[src/rtl/urv_prefetch_pkg.sv]
// urv_prefetch_pkg: shared types and constants for the uRV instruction prefetch unit.
//   fetch_entry_t    : one queued instruction, {pc, ir}
//   PTR_W / CNT_W    : pointer / outstanding-counter widths for the default configuration
//   ptr_width()      : queue pointer width for a given DEPTH
//   cnt_width()      : counter width able to hold 0..n
//   INSN_BYTES       : RV32 instruction size
//   INSN_ALIGN_MASK  : clears the two low address bits
package urv_prefetch_pkg;

    typedef struct packed {
        logic [31:0] pc;
        logic [31:0] ir;
    } fetch_entry_t;

    localparam int unsigned DEF_DEPTH           = 4;
    localparam int unsigned DEF_MAX_OUTSTANDING = 2;

    localparam int unsigned PTR_W = $clog2(DEF_DEPTH);
    localparam int unsigned CNT_W = $clog2(DEF_MAX_OUTSTANDING + 1);

    localparam logic [31:0] INSN_BYTES      = 32'd4;
    localparam logic [31:0] INSN_ALIGN_MASK = 32'hFFFF_FFFC;

    function automatic int unsigned ptr_width(input int unsigned depth);
        return (depth > 1) ? $clog2(depth) : 1;
    endfunction

    function automatic int unsigned cnt_width(input int unsigned n);
        return $clog2(n + 1);
    endfunction

endpackage

[src/rtl/urv_prefetch_fifo.sv]
// urv_prefetch_fifo: circular instruction queue with flush.
//   clk_i, rst_n_i : clock, asynchronous active-low reset
//   flush_i        : empties the queue; overrides same-cycle push and pop
//   push_i/wdata_i : enqueue one entry
//   pop_i          : dequeue the head
//   rdata_o        : head entry (meaningful only when !empty_o)
//   empty_o        : queue empty
//   count_o        : occupancy, 0..DEPTH
module urv_prefetch_fifo
    import urv_prefetch_pkg::*;
#(
    parameter int unsigned DEPTH = 4
) (
    input  logic                         clk_i,
    input  logic                         rst_n_i,
    input  logic                         flush_i,
    input  logic                         push_i,
    input  fetch_entry_t                 wdata_i,
    input  logic                         pop_i,
    output fetch_entry_t                 rdata_o,
    output logic                         empty_o,
    output logic [$clog2(DEPTH+1)-1:0]   count_o
);

    localparam int unsigned PtrW = ptr_width(DEPTH);
    localparam int unsigned OccW = $clog2(DEPTH + 1);

    fetch_entry_t    r_mem [DEPTH];
    logic [PtrW-1:0] r_rd_ptr;
    logic [PtrW-1:0] r_wr_ptr;
    logic [OccW-1:0] r_count;

    logic w_push;
    logic w_pop;

    assign w_push = push_i && (r_count != OccW'(DEPTH));
    assign w_pop  = pop_i && (r_count != '0);

    always_ff @(posedge clk_i or negedge rst_n_i) begin
        if (!rst_n_i) begin
            r_rd_ptr <= '0;
            r_wr_ptr <= '0;
            r_count  <= '0;
        end else if (flush_i) begin
            r_rd_ptr <= '0;
            r_wr_ptr <= '0;
            r_count  <= '0;
        end else begin
            if (w_push) r_wr_ptr <= r_wr_ptr + 1'b1;
            if (w_pop)  r_rd_ptr <= r_rd_ptr + 1'b1;
            r_count <= r_count + OccW'(w_push) - OccW'(w_pop);
        end
    end

    // Storage needs no reset; nothing reads it while the queue is empty.
    always_ff @(posedge clk_i) begin
        if (w_push && !flush_i) r_mem[r_wr_ptr] <= wdata_i;
    end

    assign rdata_o = r_mem[r_rd_ptr];
    assign empty_o = (r_count == '0);
    assign count_o = r_count;

endmodule

[src/rtl/urv_prefetch.sv]
// urv_prefetch: pipelined instruction prefetch for the uRV core.
// Issues request/grant fetches, queues responses with their PC, and presents the head to
// decode. A taken branch flushes the queue and squashes responses still in flight.
//   clk_i, rst_n_i          : clock, asynchronous active-low reset
//   im_req_o, im_addr_o     : fetch request and word-aligned address
//   im_gnt_i                : request accepted
//   im_valid_i, im_data_i   : in-order response
//   f_valid_o, f_ir_o, f_pc_o : queue head to decode
//   f_stall_i               : decode not accepting
//   x_bra_i, x_pc_bra_i     : redirect pulse and target
// Build option: define URV_PREFETCH_BYPASS_EN to forward a response straight to decode when
// the queue is empty.
module urv_prefetch
    import urv_prefetch_pkg::*;
#(
    parameter logic [31:0] RESET_PC        = 32'h0000_0000,
    parameter int unsigned DEPTH           = 4,
    parameter int unsigned MAX_OUTSTANDING = 2
) (
    input  logic        clk_i,
    input  logic        rst_n_i,
    output logic        im_req_o,
    output logic [31:0] im_addr_o,
    input  logic        im_gnt_i,
    input  logic        im_valid_i,
    input  logic [31:0] im_data_i,
    output logic        f_valid_o,
    output logic [31:0] f_ir_o,
    output logic [31:0] f_pc_o,
    input  logic        f_stall_i,
    input  logic        x_bra_i,
    input  logic [31:0] x_pc_bra_i
);

    localparam int unsigned CntW = cnt_width(MAX_OUTSTANDING);
    localparam int unsigned OccW = $clog2(DEPTH + 1);

    logic            r_active;
    logic [31:0]     r_fetch_pc;
    logic [31:0]     r_rsp_pc;
    logic [CntW-1:0] r_outst;
    logic [CntW-1:0] r_discard;

    logic [OccW-1:0] w_count;
    logic            w_empty;
    fetch_entry_t    w_head;
    fetch_entry_t    w_wdata;
    logic [31:0]     w_target;
    logic            w_req;
    logic            w_fire;
    logic            w_rsp;
    logic            w_keep;
    logic            w_push;
    logic            w_pop;
    logic            w_bypass;
    logic            w_fifo_push;

    assign w_target = x_pc_bra_i & INSN_ALIGN_MASK;

    // r_active holds requests off for the first cycle after reset release.
    // Each in-flight request reserves a queue slot, so a response always has room.
    assign w_req = r_active && !x_bra_i
                && ((32'(w_count) + 32'(r_outst)) < DEPTH)
                && (32'(r_outst) < MAX_OUTSTANDING);
    assign w_fire = w_req && im_gnt_i;
    assign w_rsp  = r_active && im_valid_i;
    assign w_keep = w_rsp && (r_discard == '0);
    assign w_push = w_keep && !x_bra_i;

    assign im_req_o  = w_req;
    assign im_addr_o = r_fetch_pc;

    always_comb begin
        f_valid_o = !w_empty;
        f_ir_o    = w_empty ? 32'h0 : w_head.ir;
        f_pc_o    = w_empty ? r_rsp_pc : w_head.pc;
        w_bypass  = 1'b0;
`ifdef URV_PREFETCH_BYPASS_EN
        if (w_empty && w_push) begin
            f_valid_o = 1'b1;
            f_ir_o    = im_data_i;
            f_pc_o    = r_rsp_pc;
            w_bypass  = 1'b1;
        end
`endif
    end

    assign w_pop       = !w_empty && !f_stall_i;
    // A bypassed word consumed by decode this cycle never enters the queue.
    assign w_fifo_push = w_push && !(w_bypass && !f_stall_i);
    assign w_wdata     = '{pc: r_rsp_pc, ir: im_data_i};

    always_ff @(posedge clk_i or negedge rst_n_i) begin
        if (!rst_n_i) begin
            r_active   <= 1'b0;
            r_fetch_pc <= RESET_PC;
            r_rsp_pc   <= RESET_PC;
            r_outst    <= '0;
            r_discard  <= '0;
        end else begin
            r_active <= 1'b1;
            r_outst  <= r_outst + CntW'(w_fire) - CntW'(w_rsp);
            if (x_bra_i) begin
                r_fetch_pc <= w_target;
                r_rsp_pc   <= w_target;
                // Whatever is still in flight after this cycle belongs to the old stream,
                // including the remainder of an earlier squash.
                r_discard  <= r_outst + CntW'(w_fire) - CntW'(w_rsp);
            end else begin
                if (w_fire) r_fetch_pc <= r_fetch_pc + INSN_BYTES;
                if (w_keep) r_rsp_pc <= r_rsp_pc + INSN_BYTES;
                if (w_rsp && (r_discard != '0)) r_discard <= r_discard - 1'b1;
            end
        end
    end

    urv_prefetch_fifo #(
        .DEPTH (DEPTH)
    ) u_fifo (
        .clk_i   (clk_i),
        .rst_n_i (rst_n_i),
        .flush_i (x_bra_i),
        .push_i  (w_fifo_push),
        .wdata_i (w_wdata),
        .pop_i   (w_pop),
        .rdata_o (w_head),
        .empty_o (w_empty),
        .count_o (w_count)
    );

endmodule

[config.mk]
export PLATFORM = ihp-sg13g2
export DESIGN_NAME = urv_prefetch
export DESIGN_NICKNAME = d
export VERILOG_FILES = /design/src/rtl/urv_prefetch_pkg.sv /design/src/rtl/urv_prefetch_fifo.sv /design/src/rtl/urv_prefetch.sv
export SDC_FILE = /design/constraint.sdc
export NUM_CORES = 1
export LEC_CHECK = 0
export BUFFER_PORTS_ARGS = -buffer_cell sg13g2_buf_2
export CORE_MARGIN = 24
export CORE_UTILIZATION = 48
export DETAILED_ROUTE_END_ITERATION = 16
export PLACE_DENSITY = 0.69
export SYNTH_ARGS = -nofsm -noshare
export SYNTH_HDL_FRONTEND = slang
export SYNTH_SLANG_ARGS = --single-unit
export TNS_END_PERCENT = 30
[constraint.sdc]
create_clock -name clk_i -period 2.3 [get_ports clk_i]
set_input_delay 0.345 -clock clk_i [delete_from_list [all_inputs] [get_ports clk_i]]
set_output_delay 0.345 -clock clk_i [all_outputs]
set_load 0.03 [all_outputs]
==> results of run 1 <==
## layout make-up
cell class / count / share of cell area (%)
clock buffers: 49 / 6.05
inverters: 16 / 0.260
multi-input cells: 713 / 34.0
flip-flops and latches: 320 / 46.8
tie cells: 253 / 5.48
repair buffers: 290 / 7.39
## routing by layer
metal   global-route usage [%]  share of wire, %  up-vias
Metal5                       0                 0        -
Metal4                  0.0404               1.3        0
Metal3                    13.2                45       93
Metal2                    20.1                54     4491
Metal1                       -                 -     5239
## final timing paths
check                      slack (ns)               start             endpoint
max                              0.27  u_fifo.r_rd_ptr[0]           f_pc_o[13]
min                              0.22      x_pc_bra_i[29]         r_rsp_pc[29]
max reg2reg                      0.56        r_discard[0]  u_fifo.r_mem[2][50]
min reg2reg                      0.29          r_outst[1]           r_outst[1]
max in group asynchronous        1.40             rst_n_i           r_outst[1]
min in group asynchronous        0.31             rst_n_i         im_addr_o[5]
## Yosys cell counts (3+ instances only)
cell type | n | area, µm²
nor4_2 | 3 | 65.3
buf_4 | 25 | 363
buf_8 | 9 | 212
nand2b_1 | 3 | 27.2
nand3b_1 | 10 | 127
a221oi_1 | 3 | 43.5
nand3_1 | 37 | 336
a22oi_1 | 6 | 65.1
inv_1 | 16 | 87.1
nor2_1 | 21 | 152
nor2b_1 | 36 | 327
mux2_1 | 297 | 5390
and4_1 | 11 | 160
a21o_1 | 4 | 50.8
o21ai_1 | 37 | 336
a21oi_1 | 13 | 118
dfrbpq_1 | 320 | 15700
and3_1 | 3 | 38.1
and3_2 | 3 | 38.1
nand2_1 | 48 | 348
nor3_1 | 8 | 72.6
nor4_1 | 11 | 120
or4_1 | 3 | 43.5
nand4_1 | 27 | 294
buf_2 | 22 | 200
buf_1 | 67 | 486
and2_1 | 18 | 163
mux4_1 | 62 | 2360
xnor2_1 | 29 | 421
xor2_1 | 16 | 232
## critical path, delay by kind of cell, from the launching register on
| kind | cells | cell delay (ns) |
|---|---|---|
| buffers and inverters | 3 | 0.54 |
| multiplexers | 2 | 0.45 |
| flip-flops | 1 | 0.38 |
## cells by family (layout without fill, tap and decap cells)
logic type | count (synthesis) | after routing
AOI/OAI and AO/OA | 63 | 63
xor gates and xnor gates | 45 | 45
buffers and inverters | 139 | 355
DFF | 320 | 320
muxes | 359 | 359
other | 2 | 253
and+or+nand+nor | 246 | 246
## per-stage QoR
stage / setup slack, ns / power [mW] / utilization (%) / hold WS (ns) / instance area (µm²)
2_1_floorplan: 0.786 / 11.1 / - / 0.271 / 30200
5_1_grt: 0.158 / 16.5 / 57.9 / 0.186 / 33500
4_1_cts: 0.204 / 16.1 / 57.9 / 0.193 / 33500
3_5_place_dp: 0.350 / 11.7 / 54.4 / 0.296 / 31500
3_3_place_gp: 0.403 / 11.6 / 54.4 / 0.292 / 31500
6_report: 0.271 / 16.0 / 57.9 / 0.221 / 33500
## flip-flops by register name (all words and copies together), names as in the netlist
name             count
im_addr_o           30
u_fifo.r_mem       248
u_fifo.r_rd_ptr      2
r_active             1
r_discard            2
r_rsp_pc            30
u_fifo.r_wr_ptr      2
u_fifo.count_o       3
r_outst              2
## power groups by stage
stage	clock network (mW)	registers [mW]	logic, mW
2_1_floorplan	0	9.40	1.72
3_3_place_gp	0	9.52	2.11
3_5_place_dp	0	9.56	2.14
4_1_cts	4.43	9.50	2.16
5_1_grt	4.61	9.58	2.32
6_report	4.37	9.49	2.14
==> impl_results.md, run 1 <==
* Max-fanout violation count at 0
* RSZ-0062 raised after global routing: no
* Worst setup SP type: register
* Reg area at 0.0157 mm²
* Post-synthesis cell count at 1174
* CTS Hold Bufs at 0
* Max-Cap Viols at 0
* Run status: completed
* Min Tclk post-route at 2.03 ns
* Vias per cell at 5.99
* Worst clock skew at 0.0107 ns
* First-pass GRT wire length at 80.6 mm
* Period utilization at 88.2%
* Setup violators final at 0
* Dpl hpwl at 40.8 mm
* CP max-delay cell: dfrbpq_1
* Pwr dens at 478 mW/mm²
* Num CTS Buffers at 49
* Congestion Overflow GR at 0
* Hold WC Path Type: in -> reg
* Die W at 291 µm
* Layout cell share with drive strength beyond 1 at 14.6%
* Fin. Hold Viols at 0
* Final RePlAce weighted congestion at 0.531
* Worst Tran Pin Value at 0.433 ns
* Starting Density at 49.1%
* # fillers at 2889
* Fin cells at 1641
* WL Metal2 at 28.7 mm
* Cell-by-cell trace of the critical path: buf_8 > buf_2 > mux4_1 > mux2_1 > buf_2
* Commonest non-fill, non-tap cell in the layout: dfrbpq_1
* Largest family of logic cells by synthesized area: multiplexers
* Largest net degree at the start of global routing at 9
* FF-to-FF path depth at 7
* Crit path DAT at 1.68 ns
* TAP cells at 0
* Post-Syn Area at 0.0284 mm²
* Hold depth at 3
* I/O pins at 168
* Post-CTS Resized at 0
* WL Metal3 at 23.9 mm
* # port buffers at 161
* Multi-input logic area at 0.0114 mm²
* Post-synthesis xor/xnor area fraction at 2.30%
* N_diodes at 0
* DRC viols at 0
* Flop pwr share at 59.3%
* Post-synthesis simple-gate area fraction at 8.31%
* Most frequent cells in the layout: dfrbpq_1 (320), mux2_1 (297), tiehi (249)
* Vias in the first global route at 10.8k
* Clock H-tree levels at 3
* Sequential fraction of the synthesis area at 55.2%
* Post-Place Cells at 1592
* Top FF cell, synth: dfrbpq_1
* Most frequent CP cell: buf_2
* Sw Ratio at 17.6%
* Syn Area/Cell at 24.2 µm²
* Fin nets at 1713
* CP max stage delay at 0.38 ns
* Worst-skew pair later-pin latency at 0.31 ns
* Final ANT Viol Nets at 0
* #FFs+latches synth at 320
* P_int at 13.2 mW
* Full die area at 0.0849 mm²
* Combinational share of power at 13.3%
* Row count at 63
* Worst VDD drop at 7.02 mV
* Post-synthesis mux area share at 27.3%
* Postcts setup bufs at 0
* Rel. slew slack at 82.7%
* Worst Path Required at 1.96 ns
* Syn-to-layout area delta at 17.8%
* CTS clk-pin slew, worst paths at 0.03 ns
* Worst-path maximum fanout at 8
* Fmax at 0.493 GHz
* First-pass DRT Iterations at 4
* Routed len/inst at 32.5 µm
* Final WL at 53.4 mm
* CTS tree: built
* Via count at 9823
* Clock buffer depth at 3
* Crit Path Class: reg -> out
* Unique cell type count in the Yosys netlist at 36
* P_sw at 2.82 mW
* Initial antenna violation count at 0
* Total global routing track utilization at 8.16%
* Root buffer cell: buf_8
* Iteration-0 DRC Markers at 386
* Clock sink count at 320
* Slew Limit Fails at 0
* DR WL Metal4 at 698 µm
* Warnings, synthesis at 1
* Setup TNS Final at 0 ns
* Critical Path Sink Type: output port
* Post-synthesis compound-gate area fraction at 2.16%
* Core ar. at 0.0578 mm²
* Leakage at 1740 nW
* Clk pwr share at 27.3%
* Die Height at 291 µm
Note: power is estimated with default switching activity, not from simulation.
==> inputs of run 2 (changes only) <==
--- a/config.mk
+++ b/config.mk
@@ -9,6 +9,7 @@
 export CORE_MARGIN = 24
 export CORE_UTILIZATION = 48
 export DETAILED_ROUTE_END_ITERATION = 16
+export GPL_TIMING_DRIVEN = 0
 export PLACE_DENSITY = 0.69
 export SYNTH_ARGS = -nofsm -noshare
 export SYNTH_HDL_FRONTEND = slang
==> run 2 against run 1 <==
  * Hold slack got worse by 0.0036 ns
  * First-iteration DRC count rose by 49%
  * Routed wire length rose by 11%
  * Critical path depth rose by 2
  * Die area did not move
  * Worst setup slack got worse by 0.14 ns
  * Register-to-register slack got worse by 0.26 ns
  * Non-clock buffer count rose by 80
  * Core utilization rose by 1.6 points
  * Combinational power rose by 7%
==> impl_results.md, run 2 (synthesis results as in run 1) <==
* Run status: completed
* # port buffers at 160 (-0.62%)
* DRC viols at 0 (unchanged)
* Most frequent cells in the layout: dfrbpq_1 (320), mux2_1 (297), tiehi (249)
* Worst VDD drop at 5.27 mV (-25%)
* Core ar. at 0.0578 mm² (unchanged)
* Worst setup SP type: register
* First-pass DRT Iterations at 4 (unchanged)
* Commonest non-fill, non-tap cell in the layout: dfrbpq_1
* Clock buffer depth at 3 (unchanged)
* Crit Path Class: reg -> out
* Max-Cap Viols at 0 (unchanged)
* Worst Path Required at 1.96 ns (about the same)
* Congestion Overflow GR at 0 (unchanged)
* CTS clk-pin slew, worst paths at 0.03 ns (about the same)
* Row count at 63 (unchanged)
* Largest Register: u_fifo.r_mem
* WL Metal3 at 26.7 mm (+11%)
* Die W at 291 µm (unchanged)
* Critical Path Sink Type: output port
* Worst-skew pair later-pin latency at 0.31 ns (about the same)
* Fin. Hold Viols at 0 (unchanged)
* Postcts setup bufs at 0 (unchanged)
* Largest net degree at the start of global routing at 9 (unchanged)
* Root buffer cell: buf_8
* Final WL at 59.0 mm (+11%)
* Crit path DAT at 1.82 ns (+0.14 ns)
* WL Metal2 at 31.4 mm (+9.2%)
* DR WL Metal4 at 989 µm (+42%)
* Period utilization at 94.2% (+6.0 points)
* Final ANT Viol Nets at 0 (unchanged)
* Pwr dens at 468 mW/mm² (-2.1%)
* Syn-to-layout area delta at 21.1%
* Vias per cell at 5.95 (-0.52%)
* Hold WC Path Type: in -> reg
* Max FFs per register at 248 (unchanged)
* Iteration-0 DRC Markers at 574 (+49%)
* Vias in the first global route at 11.1k (+3.0%)
* Dpl hpwl at 45.9 mm (+12%)
* Reg2reg setup slack at 0.30 ns (-0.26 ns)
* Min Tclk post-route at 2.17 ns (+0.137 ns)
* Worst clock skew at 0.0136 ns (+0.00290 ns)
* CTS tree: built
* TAP cells at 0 (unchanged)
* Routed len/inst at 34.3 µm (+5.4%)
* # fillers at 2843 (-1.6%)
* Final Total Pwr at 16.1 mW (+0.67%)
* First-pass GRT wire length at 86.8 mm (+7.6%)
* Layout cell share with drive strength beyond 1 at 16.8% (+2.2 points)
* Worst-path maximum fanout at 8 (unchanged)
* I/O pins at 168 (unchanged)
* Final Util at 59.5% (+1.6 points)
* Num CTS Buffers at 49 (unchanged)
* Clock sink count at 320 (unchanged)
* Via count at 10.2k (+4.3%)
* Slew Limit Fails at 0 (unchanged)
* Leakage at 1700 nW (-2.5%)
* Initial antenna violation count at 0 (unchanged)
* Worst Tran Pin Value at 0.455 ns (+0.0220 ns)
* Final RePlAce weighted congestion at 0.521 (-1.8%)
* Max-fanout violation count at 0 (unchanged)
* Total global routing track utilization at 8.96% (+0.80 points)
* Fmax at 0.462 GHz (-6.3%)
* CTS Hold Bufs at 0 (unchanged)
* Die Height at 291 µm (unchanged)
* Rel. slew slack at 81.9% (-0.88 points)
* N_diodes at 0 (unchanged)
* Fin nets at 1793 (+4.7%)
* Starting Density at 49.1% (unchanged)
* Full die area at 0.0849 mm² (unchanged)
* Setup violators final at 0 (unchanged)
* Clock H-tree levels at 3 (unchanged)
[run 2: cell count changes in the layout (fill, tap and decap cells not counted), sizes merged]
| cell | change |
|---|---|
| buf | +80 |
[run 2: what timing repair did]
action,in CTS,in global routing
pin swaps,0,0
endpoints found under the setup margin,39,33
gates resized for setup,16,7
[run 2: stage by stage]
stage          cell area [µm²]  instances  TNS [ns]  setup WS [ns]  hold WS, ns
3_5_place_dp             32300       1672   -0.0342        -0.0318        0.289
3_3_place_gp             31700       1585         0          0.364        0.290
5_1_grt                  34400       1721  -0.00162       -0.00162        0.191
2_1_floorplan            30200       1425         0          0.786        0.271
6_report                 34400       1721         0          0.133        0.217
4_1_cts                  34400       1721         0         0.0121        0.196
[run 2: worst max-delay path, cell delays in order, from the launching register on]
cell and delay (ns):
dfrbpq_1 0.17, buf_2 0.12, buf_2 0.21, buf_1 0.23, buf_4 0.25, mux4_1 0.27, mux2_1 0.14, buf_2 0.13
[run 2: worst paths after layout]
check	cells past startpoint	start	end
max reg2reg	11	r_discard[0]	u_fifo.r_mem[2][52]
min	3	x_pc_bra_i[30]	r_rsp_pc[30]
max in group asynchronous	5	rst_n_i	r_rsp_pc[9]
max	7	u_fifo.r_rd_ptr[0]	f_pc_o[22]
min reg2reg	1	r_outst[1]	r_outst[1]
min in group asynchronous	2	rst_n_i	r_rsp_pc[21]
[run 2: area by class of cell]
cell class / count / area, µm² / share of cell area (%)
flip-flops and latches: 320 / 15700 / 45.5
multi-input cells: 713 / 11400 / 33.1
repair buffers: 247 / 2150 / 6.25
clock buffers: 49 / 2030 / 5.89
tie cells: 253 / 1840 / 5.33
plain buffers: 123 / 1270 / 3.68
inverters: 16 / 87.1 / 0.253
[run 2: metal layers]
metal,vias up,global-route usage [%],share of wire [%]
Metal1,5389,-,-
Metal2,4707,21.7,53
Metal3,152,14.7,45
Metal4,0,0.0808,1.7
Metal5,-,0,0
[run 2: where the power goes]
group | internal, mW | switching [mW]
sequential | 9.04 | 0.378
combinational | 1.39 | 0.914
clock | 2.81 | 1.58
==> inputs of run 3 (changes only) <==
--- a/config.mk
+++ b/config.mk
@@ -10,6 +10,8 @@
 export CORE_UTILIZATION = 48
 export DETAILED_ROUTE_END_ITERATION = 16
 export GPL_TIMING_DRIVEN = 0
+export HOLD_SLACK_MARGIN = 0.1
+export MAX_ROUTING_LAYER = Metal4
 export PLACE_DENSITY = 0.69
 export SYNTH_ARGS = -nofsm -noshare
 export SYNTH_HDL_FRONTEND = slang
==> run 3 against run 2 <==
  * Sequential power is essentially flat
  * Worst setup slack worse by 0.0050 ns
  * Power barely moved
  * Fmax decreased by 0.23%
==> impl_results.md, run 3 (synthesis results as in run 1) <==
* Crit path DAT at 1.83 ns (about the same)
* Full die area at 0.0849 mm² (unchanged)
* Setup WS post-layout at 0.128 ns (-0.00500 ns)
* Critical Path Sink Type: output port
* Largest net degree at the start of global routing at 9 (unchanged)
* Worst Hold Launch: x_pc_bra_i[30]
* CP max stage delay at 0.27 ns (about the same)
* Run status: completed
* Reg2reg setup slack at 0.30 ns (about the same)
* Vias in the first global route at 11.2k (+1.0%)
* Syn-to-layout area delta at 21.1% (unchanged)
* Dpl hpwl at 45.9 mm (unchanged)
* WL Metal3 at 26.8 mm (+0.35%)
* Worst clock skew at 0.0123 ns (-0.00133 ns)
* Clock sink count at 320 (unchanged)
* Pre-CTS WS at -0.0318 ns (unchanged)
* Clock H-tree levels at 3 (unchanged)
* Iteration-0 DRC Markers at 585 (+1.9%)
* Total global routing track utilization at 12.4% (+3.4 points)
* Worst VDD drop at 5.31 mV (+0.61%)
* RSZ-0062 raised after global routing: no
* Layout cell share with drive strength beyond 1 at 16.8% (unchanged)
* Postcts setup bufs at 0 (unchanged)
* Routed len/inst at 34.3 µm (about the same)
* Starting Density at 49.1% (unchanged)
* Final ANT Viol Nets at 0 (unchanged)
* Cell-by-cell trace of the critical path: buf_2 > buf_2 > buf_1 > buf_4 > mux4_1 > mux2_1 > buf_2
* Leakage at 1700 nW (unchanged)
* Via count at 10.2k (-0.22%)
* CP max-delay cell: mux4_1
* Max-fanout violation count at 0 (unchanged)
* Final WL at 59.0 mm (about the same)
* N_diodes at 0 (unchanged)
* RR Endpoint: u_fifo.r_mem[2][52]
* Root buffer cell: buf_8
* Rel. slew slack at 81.8% (about the same)
* Setup violators final at 0 (unchanged)
* # port buffers at 160 (unchanged)
* Hold WC Path Type: in -> reg
* CTS Hold Bufs at 0 (unchanged)
* Hold depth at 3 (unchanged)
* First-pass DRT Iterations at 4 (unchanged)
* Congestion Overflow GR at 0 (unchanged)
* Final RePlAce weighted congestion at 0.646 (+24%)
* Final Total Pwr at 16.1 mW (about the same)
* Crit-path leading delay family: buffers and inverters
* Die W at 291 µm (unchanged)
* Most frequent CP cell: buf_2
* TAP cells at 0 (unchanged)
* Fin nets at 1793 (unchanged)
* DR WL Metal4 at 837 µm (-15%)
* Commonest non-fill, non-tap cell in the layout: dfrbpq_1
* Largest Register: u_fifo.r_mem
* Worst Tran Pin Value at 0.457 ns (+0.00178 ns)
* DRC viols at 0 (unchanged)
* WP buf/inv at 5 (unchanged)
* FF-to-FF path depth at 11 (unchanged)
* Initial antenna violation count at 0 (unchanged)
* Clock buffer depth at 3 (unchanged)
* Worst-path maximum fanout at 8 (unchanged)
* Crit Path Class: reg -> out
* Fin Hold WS at 0.223 ns (+0.00573 ns)
* Slew Limit Fails at 0 (unchanged)
* Core ar. at 0.0578 mm² (unchanged)
* CTS clk-pin slew, worst paths at 0.03 ns (about the same)
* Fmax at 0.460 GHz (-0.23%)
* Period utilization at 94.4% (+0.22 points)
* Worst-skew pair later-pin latency at 0.31 ns (about the same)
* Worst Path Required at 1.96 ns (about the same)
* Vias per cell at 5.94 (-0.22%)
* Pwr dens at 468 mW/mm² (about the same)
* CTS tree: built
* Min Tclk post-route at 2.17 ns (+0.00500 ns)
* Die Height at 291 µm (unchanged)
* Max FFs per register at 248 (unchanged)
* FF-to-FF Start: r_discard[0]
* Hold worst-path end: r_rsp_pc[30]
* I/O pins at 168 (unchanged)
* Worst setup SP type: register
* WL Metal2 at 31.4 mm (+0.12%)
* Most frequent cells in the layout: dfrbpq_1 (320), mux2_1 (297), tiehi (249)
* Final Util at 59.5% (unchanged)
* Row count at 63 (unchanged)
* Max-Cap Viols at 0 (unchanged)
* Num CTS Buffers at 49 (unchanged)
* Fin. Hold Viols at 0 (unchanged)
* First-pass GRT wire length at 86.9 mm (about the same)
run 3: per-layer routing:
| metal | track usage (%) | share of wire [%] | up-vias |
|---|---|---|---|
| Metal2 | 21.6 | 53 | 4707 |
| Metal4 | 0.136 | 1.4 | 0 |
| Metal3 | 14.8 | 45 | 124 |
| Metal1 | - | - | 5394 |
| Metal5 | - | 0 | - |
run 3: final cells by class:
class | count | area, µm²
repair buffers | 247 | 2150
tie cells | 253 | 1840
fillers | 2843 | 23400
multi-input cells | 713 | 11400
clock buffers | 49 | 2030
flip-flops and latches | 320 | 15700
plain buffers | 123 | 1270
inverters | 16 | 87.1
run 3: worst max path at each step:
stage          cells after the start          startpoint  slack [ns]          to
5_1_grt                            9   u_fifo.count_o[1]       0.004  f_pc_o[13]
6_report                           7  u_fifo.r_rd_ptr[0]        0.13  f_pc_o[22]
3_5_place_dp                       7  u_fifo.r_rd_ptr[0]       -0.03  f_ir_o[31]
4_1_cts                            7  u_fifo.r_rd_ptr[0]        0.01  f_ir_o[28]
3_3_place_gp                       5  u_fifo.r_rd_ptr[0]        0.36  f_ir_o[31]
2_1_floorplan                      4  u_fifo.r_rd_ptr[0]        0.79  f_pc_o[10]
run 3: report_power, final:
group / internal [mW] / switching, mW / total, mW
clock network: 2.81 / 1.58 / 4.38
logic: 1.39 / 0.916 / 2.30
registers: 9.04 / 0.379 / 9.42
run 3: per-stage QoR:
stage / cell area (µm²) / setup TNS (ns) / cells
after floorplan: 30200 / 0 / 1425
after CTS: 34400 / 0 / 1721
after global routing: 34400 / 0 / 1721
final: 34400 / 0 / 1721
after detailed placement: 32300 / -0.0342 / 1672
after global placement: 31700 / 0 / 1585
run 3: tightest hold or removal path, stage by stage:
cell	delay, ns
buf_2	0.06
nand2_1	0.04
o21ai_1	0.04
run 3: repair_timing:
action                     4_1_cts  5_1_grt
gates resized for setup         16        7
pin swaps                        0        0
setup endpoints to repair       39       33
